==> config.mk <==
export PLATFORM = asap7
export DESIGN_NAME = shared_bus_arbiter
export DESIGN_NICKNAME = d
export VERILOG_FILES = /design/src/rtl/shared_bus_arbiter.sv
export SDC_FILE = /design/constraint.sdc
export NUM_CORES = 1
export LEC_CHECK = 0
export BUFFER_PORTS_ARGS = -buffer_cell BUFx2_ASAP7_75t_R
export CAP_MARGIN = 10
export CORE_AREA = 1 1 5.5 5.7
export CORNER = BC
export DETAILED_ROUTE_END_ITERATION = 8
export DIE_AREA = 0 0 6.5 6.7
export SLEW_MARGIN = 20
export SYNTH_ARGS = -nofsm -noshare
export SYNTH_HDL_FRONTEND = slang
export SYNTH_SLANG_ARGS = --single-unit
==> constraint.sdc <==
# times in ps, capacitances in fF
create_clock -name clk -period 270 [get_ports clk]
set_input_delay 54 -clock clk [delete_from_list [all_inputs] [get_ports clk]]
set_output_delay 54 -clock clk [all_outputs]
set_load 2 [all_outputs]
==> src/rtl/shared_bus_arbiter.sv <==
// Two-requester round-robin arbiter driving a wired-OR shared bus.
// Grants are registered and one-hot; burst length under contention is capped at MAX_BURST.
module shared_bus_arbiter #(
  parameter int DATA_W    = 8,
  parameter int MAX_BURST = 4
) (
  input  logic              clk,
  input  logic              rst_n,
  input  logic              req_a,
  input  logic              req_b,
  input  logic [DATA_W-1:0] data_a,
  input  logic [DATA_W-1:0] data_b,
  output logic              gnt_a,
  output logic              gnt_b,
  output logic [DATA_W-1:0] bus_data,
  output logic              bus_valid
);

  localparam int CNT_W = $clog2(MAX_BURST + 1);
  localparam logic [CNT_W-1:0] LAST_BEAT = CNT_W'(MAX_BURST - 1);

  typedef enum logic [1:0] {
    IDLE  = 2'b00,
    OWN_A = 2'b01,
    OWN_B = 2'b10
  } state_t;

  state_t           state, state_nxt;
  logic             last_owner, last_owner_nxt;  // 0 = A, 1 = B
  logic [CNT_W-1:0] beat_cnt, beat_cnt_nxt;

  always_ff @(posedge clk or negedge rst_n) begin
    if (!rst_n) begin
      state      <= IDLE;
      last_owner <= 1'b1;
      beat_cnt   <= '0;
    end else begin
      state      <= state_nxt;
      last_owner <= last_owner_nxt;
      beat_cnt   <= beat_cnt_nxt;
    end
  end

  // Handshake: a requester holds req high while it has data; a beat is a cycle
  // with both its req and its gnt high. Dropping req ends the ownership one edge later.
  always_comb begin
    state_nxt    = state;
    beat_cnt_nxt = beat_cnt;
    case (state)
      IDLE: begin
        beat_cnt_nxt = '0;
        if (req_a && req_b) state_nxt = last_owner ? OWN_A : OWN_B;
        else if (req_a)     state_nxt = OWN_A;
        else if (req_b)     state_nxt = OWN_B;
      end
      OWN_A: begin
        if (!req_a) begin
          beat_cnt_nxt = '0;
          state_nxt    = req_b ? OWN_B : IDLE;
        end else if (beat_cnt == LAST_BEAT) begin
          // Burst window ends; yield only if the other side is waiting.
          beat_cnt_nxt = '0;
          if (req_b) state_nxt = OWN_B;
        end else begin
          beat_cnt_nxt = beat_cnt + 1'b1;
        end
      end
      OWN_B: begin
        if (!req_b) begin
          beat_cnt_nxt = '0;
          state_nxt    = req_a ? OWN_A : IDLE;
        end else if (beat_cnt == LAST_BEAT) begin
          beat_cnt_nxt = '0;
          if (req_a) state_nxt = OWN_A;
        end else begin
          beat_cnt_nxt = beat_cnt + 1'b1;
        end
      end
      default: begin
        state_nxt    = IDLE;
        beat_cnt_nxt = '0;
      end
    endcase
  end

  always_comb begin
    last_owner_nxt = last_owner;
    if (state_nxt == OWN_A)      last_owner_nxt = 1'b0;
    else if (state_nxt == OWN_B) last_owner_nxt = 1'b1;
  end

  assign gnt_a     = (state == OWN_A);
  assign gnt_b     = (state == OWN_B);
  assign bus_data  = (data_a & {DATA_W{gnt_a}}) | (data_b & {DATA_W{gnt_b}});
  assign bus_valid = (gnt_a & req_a) | (gnt_b & req_b);

endmodule

Yosys cells after proc, flatten, opt, wreduce, memory -nomap -nowiden
Cells that the tools add are included.
{"block": "word_totals", "regBits": 6}
{"block": "classes", "addsub": 1, "eq_ne": 5, "mux": 18, "n_bitwise": 6, "n_reduce_logical": 3}
{"cell": "$mux W2", "n": 10}
{"cell": "$and A8 B8 Y8", "n": 2}
{"cell": "$mux W3", "n": 3}
{"cell": "$or A8 B8 Y8", "n": 1}
{"cell": "$pmux W2 S3", "n": 1}
{"cell": "$pmux W3 S2", "n": 1}
{"cell": "$eq A2 B1 Y1 const B", "n": 2}
{"cell": "$eq A2 B2 Y1 const B", "n": 2}
{"cell": "$add A3 B1 Y3 const B", "n": 1}
{"cell": "$eq A3 B2 Y1 const B", "n": 1}
{"cell": "$mux W1", "n": 3}
{"cell": "$and A1 B1 Y1", "n": 2}
{"cell": "$logic_not A2 Y1", "n": 1}
{"cell": "$reduce_bool A2 Y1", "n": 1}
{"cell": "$logic_and A1 B1 Y1", "n": 1}
{"cell": "$or A1 B1 Y1", "n": 1}

Depth between registers and ports, before layout
Gate-level depths: netlist of run 1.
{"block": "logic_depth", "ltp_word": 7, "mapped_depth": 5, "depth_no_buf": 4}

Least setup slack after synthesis of run 1
Ideal clock, no wire load.
{"block": "synth_timing", "path_type": "reg-to-output", "startpoint": "register state[0]", "endpoint": "output port bus_data[0]", "arrival_ps": 109.6, "required_ps": 216.0, "slack_ps": 106.4, "path_stages_with_launch": 5, "n_path_buf": 1, "path_cell_list": "DFFASRHQNx1 BUFx6f INVx4 NOR2x1 AO22x1"}
{"block": "synth_between", "elab_chain_len": 3, "elab_cells_between_ends": 5, "cone_classes": "eq/ne (2); bitwise (3)"}
{"element": "start, declared", "line": "28", "text": "state_t state, state_nxt;"}
{"element": "start signal, assigned", "line": "38", "text": "state <= state_nxt;"}
{"element": "$eq A2 B2 Y1", "line": "93", "text": "assign gnt_b = (state == OWN_B);"}
{"element": "named net gnt_b", "line": "14", "text": "output logic gnt_b,"}
{"element": "$and A8 B8 Y8", "line": "94", "text": "assign bus_data = (data_a & {DATA_W{gnt_a}}) | (data_b & {DATA_W{gnt_b}});"}
{"element": "$or A8 B8 Y8", "line": "94"}
{"element": "end, declared", "line": "15", "text": "output logic [DATA_W-1:0] bus_data,"}
The timed path passes the listed nets, and every way through them passes these cells.

Worst setup path in the final report of run 1
{"block": "layout_timing", "startpoint": "register state[0]", "endpoint": "output port bus_data[1]"}
{"block": "layout_between", "elab_chain_len": 3, "elab_cells_between_ends": 5, "cone_classes": "eq/ne (2); bitwise (3)"}
{"element": "$eq A2 B1 Y1 / $eq A2 B2 Y1 (equally long branches)", "line": "92, 93"}
{"element": "$and A8 B8 Y8", "line": "94"}
{"element": "$or A8 B8 Y8 *", "line": "94"}
Every way passes the cells marked *; elsewhere a longest branch is shown, timed or not.

==> results of run 1 <==
==> cell type report <==
type	instances	area [sq um]
multi-input cells	36	3.91
fillers	122	10.3
inverters	4	0.219
well taps	34	0.991
clock buffers	3	0.219
flip-flops and latches	6	2.27
repair buffers	30	2.19
tie cells	6	0.262
==> cell families (layout without fill, tap and decap cells) <==
family / count (synthesis) / after routing
compound gates: 22 / 22
simple gates: 13 / 13
flops: 6 / 6
xor+xnor: 1 / 1
other cells: 1 / 6
buf+inv: 6 / 37
==> worst max path at each step <==
stage / from / to
floorplan: state[0]$_DFF_PN0_ / bus_data[0]
global placement: state[0]$_DFF_PN0_ / bus_data[7]
detailed placement: state[0]$_DFF_PN0_ / bus_data[1]
CTS: state[0]$_DFF_PN0_ / bus_data[1]
global route: state[1]$_DFF_PN0_ / bus_data[7]
finish: state[0]$_DFF_PN0_ / bus_data[1]
==> power by group through the flow <==
| stage | combinational, mW | sequential (mW) | clock [mW] |
|---|---|---|---|
| after floorplan | 0.0408 | 0.0330 | 0 |
| after global placement | 0.0513 | 0.0382 | 0 |
| after detailed placement | 0.0514 | 0.0382 | 0 |
| after CTS | 0.0516 | 0.0378 | 0.0266 |
| after global routing | 0.0537 | 0.0382 | 0.0281 |
| final | 0.0511 | 0.0377 | 0.0259 |
==> synthesized netlist by cell type (2+ instances only) <==
cell type | n | area share (%)
AND2x2 | 3 | 3.9
DFFASRHQNx1 | 6 | 34
AO22x1 | 8 | 16
INVx1 | 3 | 1.9
OAI21x1 | 2 | 3.5
AND3x1 | 3 | 3.9
NOR2x1 | 2 | 2.6
OA211x2 | 2 | 3.5
AO21x1 | 6 | 7.8
BUFx6f | 2 | 4.3
NAND2x1 | 2 | 2.6
==> flip-flops by register name (all words and copies together) (netlist names) <==
register    count
state           2
last_owner      1
beat_cnt        3
==> critical path: stages (launching register included) <==
cell         delay, ps
DFFASRHQNx1         71
INVx4               13
NOR2x1              19
AO22x1              25
BUFx2               16
==> routing by layer <==
| layer | part of all wire, % | vias up |
|---|---|---|
| M6 | 0 | 0 |
| M4 | 11 | 24 |
| M2 | 33 | 306 |
| M7 | 0 | - |
| M3 | 44 | 47 |
| M1 | - | 246 |
| M5 | 11 | 0 |
==> layout by cell type, fill, tap and decap left out, types with 2 or more instances in the layout <==
master	n
OAI21x1	2
DFFASRHQNx1	6
INVx1	3
AO22x1	8
NAND2x1	2
NOR2x1	2
OA211x2	2
AND2x2	3
BUFx2	33
TIEHIx1	6
AO21x1	6
AND3x1	3
==> impl_metrics.ini, run 1 <==
[run_status]
status = completed

[cts]
htree_num_levels = 1
cts_tree = done
cts_root_buffer = BUFx2
clk_latency_ps = 26
cts_buffers = 3
post_cts_resized = 0
cts.sinks = 6
post-cts-setup-buffers = 0
clockBufferDepth = 2
holdBufCountCts = 0
cts.reportedPaths.clkPinSlew_ps = 9

[power]
p_sw_share_pct = 36.3
switchingPower_mw = 0.0416
leakage_nw = 4.49
sequentialPowerShare_pct = 32.9
p_comb_share_pct = 44.6
powerDensity_nw_per_um2 = 11400
internal-power_mw = 0.0730
p_clk_share_pct = 22.6
irDropWorstVdd_mv = 2.81
power_mw = 0.115

[die]
die_w_um = 6.50
ioPinCount = 31
coreArea_sq_um = 20.3
die_area_sq_um = 43.6
rows = 17
start_util_pct = 33.1
die_y_um = 6.70

[finish]
finalNetCount = 107
fin_util_pct = 49.5
syn_to_final_growth_pct = 49.3
fin_cells = 119
fin_area_sq_um = 10.1
antennaDiodeCount = 0
drive_gt1_share_pct = 51.8

[routing]
wl_m3_um = 68
vias = 623
vias_per_cell = 5.24
wl_m4_um = 17
route.detailed.drc = 0
firstDrtPassIters = 2
wl_m2_um = 51
drt-initial-drc-count = 18
totalWireLength_um = 155
drt-wirelength-per-cell_um = 1.30
antenna_left = 0

[global_route]
grtUsagem4_pct = 2.62
grtUsagem2_pct = 8.92
gr-usage-m3_pct = 8.29
grt_overflow = 0
grt_max_degree = 12
grt.busiest_layer = M2
grt_pass1_wl_um = 257
grt_pass1_vias = 619
grt_util_all_layers_pct = 4.72

[logic_synthesis]
synth_compound_area_share_pct = 37.7
ys_warn_count = 1
synth_ff_type = DFFASRHQNx1
yosys.area_share.adder_pct = 0
synth-simple-area-share_pct = 18.0
ys_async_sr_fraction_pct = 100
syn-cell-area_sq_um = 6.74
synth.distinct_cells = 21
synth_area_per_cell_sq_um = 0.137
synth-seq-cells = 6
synth_xor_area_share_pct = 2.38
seq_area_frac_synth_pct = 33.8
syn_inst = 49
synth_comb_area_leader = compound AO/OA/AOI/OAI gates

[placed_design]
io_buffers = 30
dpl.hpwl_um = 132
place_ws_ps = 72.4
gp_congestion = 0.501
place_area_sq_um = 9.84
place_inst = 116

[sta]
period_needed_ps = 226
fmax_ghz = 4.42
hold_viol = 0
holdWs_ps = 23.3
finalCritPeriodShare_pct = 83.7
finalSetupViolCount = 0
fin_tns_setup_ps = 0
slew_violations = 0
rsz0062_at_grt = no
setup_slack_ps = 44.0
maxSlewHeadroom_pct = 75.8
tightest_slew_ps = 77.6
fin_worst_skew_ps = 1.25

[setup_path]
reg2reg_depth = 4
critical_path_class = flip-flop to output port
critPathLaunchType = flip-flop
r2r_slack_ps = 110
rr_endpoint = last_owner$_DFFE_PN1P_
critPathCaptureType = output port
cp.arrival_ps = 172
worstPathMaxFanout = 9
crit_required_ps = 216
reg2reg_from = state[0]$_DFF_PN0_

[flow_run]
cap_violations = 0

[min_path]
min_path_type = input pin to asynchronous set/reset pin
Note: power is estimated with default switching activity, not from simulation.
==> run 2, diff against run 1 <==
Clock period 270 ps to 230 ps, I/O delays scaled along.
==> run 2 against run 1 <==
Net effect: setup slack got worse by 5.3 ps; cell area increased by 1.7%; clock power increased by 18%; count of clock-buffer cells in the layout unchanged; first-iteration DRC count increased by 61%; largest power group unchanged; highest routed layer unchanged.
==> impl_metrics.ini, run 2 (synthesis results as in run 1) <==
[run_status]
status = completed

[sta]
maxSlewHeadroom_pct = 88.8
tightest_slew_ps = 36.0
setup_slack_ps = 38.7
period_needed_ps = 191
fmax_ghz = 5.23
fin_worst_skew_ps = 1.41
fin_tns_setup_ps = 0
hold_viol = 0
finalSetupViolCount = 0
finalCritPeriodShare_pct = 83.2
slew_violations = 0
holdWs_ps = 14.9
rsz0062_at_grt = no

[global_route]
grt_pass1_wl_um = 243
grt_overflow = 0
grt_util_all_layers_pct = 4.55
grt_pass1_vias = 606
grt_max_degree = 10

[finish]
syn_to_final_growth_pct = 51.9
fillers = 132
fin_util_pct = 50.4
finalNetCount = 109
antennaDiodeCount = 0
largest_registers = beat_cnt: 3 flops, state: 2 flops, last_owner: 1 flops
largest_reg_flops = 3
layout_commonest_cell = BUFx2
top_register = beat_cnt
fin_cells = 121
drive_gt1_share_pct = 52.9
most-common-layout-cells = BUFx2, AO22x1, AO21x1, DFFASRHQNx1, TIEHIx1

[cts]
cts_buffers = 3
cts_tree = done
clk_latency_ps = 26
cts.reportedPaths.clkPinSlew_ps = 9
holdBufCountCts = 0
cts_root_buffer = BUFx2
cts.sinks = 6
clockBufferDepth = 2
post-cts-setup-buffers = 0
post_cts_resized = 0
htree_num_levels = 1

[routing]
totalWireLength_um = 156
vias_per_cell = 5.33
vias = 645
drt-initial-drc-count = 29
drt-wirelength-per-cell_um = 1.29
route.detailed.drc = 0
firstDrtPassIters = 2
antenna_left = 0

[setup_path]
critPathSlowestCell = DFFASRHQNx1
critical_path_class = flip-flop to output port
max_stage_delay_ps = 49
critPathLaunchType = flip-flop
critPathCaptureType = output port
path_cells = BUFx3 -> NAND2x2 -> OAI22x1 -> BUFx2
crit_required_ps = 184
worstPathMaxFanout = 8
cp.arrival_ps = 145

[placed_design]
io_buffers = 30
gp_congestion = 0.495
dpl.hpwl_um = 132
place_inst = 118
place_ws_ps = 67.3

[power]
leakage_nw = 4.66
irDropWorstVdd_mv = 2.96
powerDensity_nw_per_um2 = 13400

[die]
rows = 17
die_y_um = 6.70
die_area_sq_um = 43.6
die_w_um = 6.50
ioPinCount = 31
coreArea_sq_um = 20.3
start_util_pct = 33.1

[flow_run]
cap_violations = 0

[min_path]
min_path_type = input pin to asynchronous set/reset pin
[run 2: cell count changes in the layout (fill, tap and decap cells not counted), sizes merged]
| cell | before | now |
|---|---|---|
| BUF | 33 | 35 |
[run 2: final cells by class]
| class | instances | area [sq um] | share of cell area, % |
|---|---|---|---|
| clock buffer | 3 | 0.219 | 2.14 |
| sequential | 6 | 2.27 | 22.2 |
| multi-input combinational | 36 | 3.91 | 38.2 |
| tie | 6 | 0.262 | 2.56 |
| tap | 34 | 0.991 | 9.69 |
| timing repair buffer | 32 | 2.36 | 23.1 |
| inverter | 4 | 0.219 | 2.14 |
[run 2: final timing paths]
kind,cells after the start,start,endpoint,slack [ps]
setup / recovery,4,state[0]$_DFF_PN0_,bus_valid,39
hold / removal,1,rst_n,beat_cnt[2]$_DFF_PN0_,15
setup reg to reg,4,beat_cnt[0]$_DFF_PN0_,last_owner$_DFFE_PN1P_,84
hold reg to reg,1,beat_cnt[0]$_DFF_PN0_,beat_cnt[0]$_DFF_PN0_,59
max in group asynchronous,1,rst_n,last_owner$_DFFE_PN1P_,196
min in group clk,2,req_a,state[0]$_DFF_PN0_,35
[run 2: routing by layer]
layer | global-route usage, % | wire (um) | part of all wire, % | vias to the layer above
M1 | - | - | - | 250
M2 | 8.30 | 50 | 32 | 323
M3 | 7.45 | 68 | 44 | 50
M4 | 2.82 | 16 | 10 | 22
M5 | 4.41 | 20 | 13 | 0
M6 | 0 | 0 | 0 | 0
M7 | 0 | 0 | 0 | -
[run 2: per-stage QoR]
| step | instance area, sq um | power (mW) |
|---|---|---|
| 5_1_grt | 10.2 | 0.142 |
| 3_5_place_dp | 10.0 | 0.107 |
| 6_report | 10.2 | 0.137 |
| 3_3_place_gp | 10.0 | 0.107 |
| 2_1_floorplan | 6.95 | 0.0866 |
| 4_1_cts | 10.2 | 0.138 |
[run 2: critical path: cells and delay by family (launching register included)]
family                 cells  cell delay (ps)
and+or+nand+nor            1               11
DFF                        1               49
AOI/OAI and AO/OA          1               13
buffers and inverters      2               45
[run 2: report_power, final]
group / total [mW] / internal [mW] / switching [mW]
registers: 0.0394 / 0.0343 / 0.00515
logic: 0.0669 / 0.0357 / 0.0313
clock network: 0.0306 / 0.0173 / 0.0133
==> run 3, diff against run 2 <==
Clock period 230 ps to 180 ps, I/O delays scaled along.
==> run 3 against run 2 <==
Net effect: the flow now finishes with violations (setup timing); clock power increased by 27%; setup slack worse by 39 ps; via count rose by 5.4%; register-to-register slack lost 51 ps; cell area up 11%; final cell count is 4.1% higher; sequential cell count unchanged; combinational power increased by 67%; count of clock-buffer cells in the layout unchanged.
==> impl_metrics.ini, run 3 (synthesis results as in run 1) <==
[run_status]
status = finished with violations
violations = setup timing

[routing]
drt-initial-drc-count = 4
route.detailed.drc = 0
firstDrtPassIters = 2
totalWireLength_um = 172
vias = 680
drt-wirelength-per-cell_um = 1.37
antenna_left = 0
vias_per_cell = 5.40

[sta]
rsz0062_at_grt = yes
fmax_ghz = 5.55
finalSetupViolCount = 1
slew_violations = 0
period_needed_ps = 180
setup_slack_ps = -0.0518
finalCritPeriodShare_pct = 100
hold_viol = 0
maxSlewHeadroom_pct = 89.0
tightest_slew_ps = 35.3
fin_worst_skew_ps = 1.04

[placed_design]
dpl.hpwl_um = 136
io_buffers = 30
gp_congestion = 0.507
place_ws_ps = 18.1

[global_route]
grt_util_all_layers_pct = 5.44
grt_pass1_vias = 699
grt_overflow = 0
grt_max_degree = 9
grt_pass1_wl_um = 292

[die]
ioPinCount = 31
die_area_sq_um = 43.6
rows = 17
die_w_um = 6.50
die_y_um = 6.70
start_util_pct = 33.1
coreArea_sq_um = 20.3

[setup_path]
r2r_slack_ps = 33
crit_required_ps = 144
cp.arrival_ps = 144
reg2reg_depth = 4
critical_path_class = flip-flop to output port
rr_endpoint = last_owner$_DFFE_PN1P_
critPathCaptureType = output port
worstPathMaxFanout = 5
reg2reg_from = beat_cnt[0]$_DFF_PN0_
startpoint = state[1]$_DFF_PN0_
crit_path_end = bus_data[4]
critPathLaunchType = flip-flop

[flow_run]
cap_violations = 0

[finish]
largest_registers = beat_cnt: 3 flops, state: 2 flops, last_owner: 1 flops
most-common-layout-cells = BUFx2, BUFx3, AO22x2
fin_util_pct = 55.7
top_register = beat_cnt
drive_gt1_share_pct = 66.3
syn_to_final_growth_pct = 68.2
antennaDiodeCount = 0
layout_commonest_cell = BUFx2
largest_reg_flops = 3
finalNetCount = 114

[power]
leakage_nw = 6.01
irDropWorstVdd_mv = 5.29
powerDensity_nw_per_um2 = 17800

[cts]
cts_root_buffer = BUFx2
cts.reportedPaths.clkPinSlew_ps = 9
clockBufferDepth = 2
holdBufCountCts = 0
cts.sinks = 6
cts_buffers = 3
htree_num_levels = 1
clk_latency_ps = 26
cts_tree = done

[min_path]
min_path_type = input pin to asynchronous set/reset pin
[run 3: changes by cell type in the layout (fill, tap and decap cells not counted), moves of 2 or more]
| cell | before | now |
|---|---|---|
| BUFx2 | 33 | 24 |
| NOR2x2 | 0 | 2 |
| BUFx3 | 2 | 12 |
| AND2x4 | 0 | 2 |
| AO22x1 | 8 | 0 |
| BUFx6f | 0 | 2 |
| AO22x2 | 0 | 8 |
[run 3: per-layer routing]
| metal | routed length [um] | track usage, % | up-vias |
|---|---|---|---|
| M1 | - | - | 262 |
| M7 | 0 | 0 | - |
| M2 | 54 | 10.1 | 345 |
| M4 | 18 | 2.72 | 22 |
| M5 | 17 | 3.90 | 0 |
| M6 | 0 | 0 | 0 |
| M3 | 82 | 10.3 | 51 |
[run 3: what timing repair did]
action                                  4_1_cts  5_1_grt
endpoints found under the setup margin        9        9
setup buffers                                 4        0
gates resized for setup                       3       21
hold endpoints to repair                      0        0
gates cloned                                  2        0
pin swaps                                     1       11
[run 3: critical path, stage by stage (launching register included)]
cell,delay [ps]
DFFASRHQNx1,48
BUFx6f,20
AND2x4,16
AO22x2,18
BUFx3,14
[run 3: where the power goes]
group	total, mW	internal (mW)	switching, mW
clock	0.0388	0.0221	0.0168
sequential	0.0510	0.0438	0.00713
combinational	0.112	0.0631	0.0486
[run 3: final cells by class]
cell class,count,area (sq um)
Fill cell,116,9.00
Multi-Input combinational cell,38,4.49
Timing Repair Buffer,35,2.87
Sequential cell,6,2.27
Tap cell,34,0.991
Tie cell,6,0.262
Clock buffer,3,0.219
Inverter,4,0.219
[run 3: through the flow]
stage,setup TNS [ps],area [sq um],hold slack [ps],std cells,power [mW]
after floorplan,0,6.95,10.2,54,0.111
after global placement,0,10.0,38.2,118,0.137
after detailed placement,0,10.0,38.1,118,0.137
after CTS,0,10.9,5.24,127,0.190
after global routing,-36.4,11.3,3.93,126,0.209
final,-0.0518,11.3,5.71,126,0.202
[run 3: worst min path at each step]
stage / slack (ps) / cells past startpoint / start / end
5_1_grt: 4 / 1 / rst_n / beat_cnt[2]$_DFF_PN0_
3_3_place_gp: 38 / 1 / rst_n / last_owner$_DFFE_PN1P_
4_1_cts: 5 / 1 / rst_n / beat_cnt[2]$_DFF_PN0_
3_5_place_dp: 38 / 1 / rst_n / last_owner$_DFFE_PN1P_
6_report: 6 / 1 / rst_n / beat_cnt[2]$_DFF_PN0_
2_1_floorplan: 10 / 0 / rst_n / last_owner$_DFFE_PN1P_
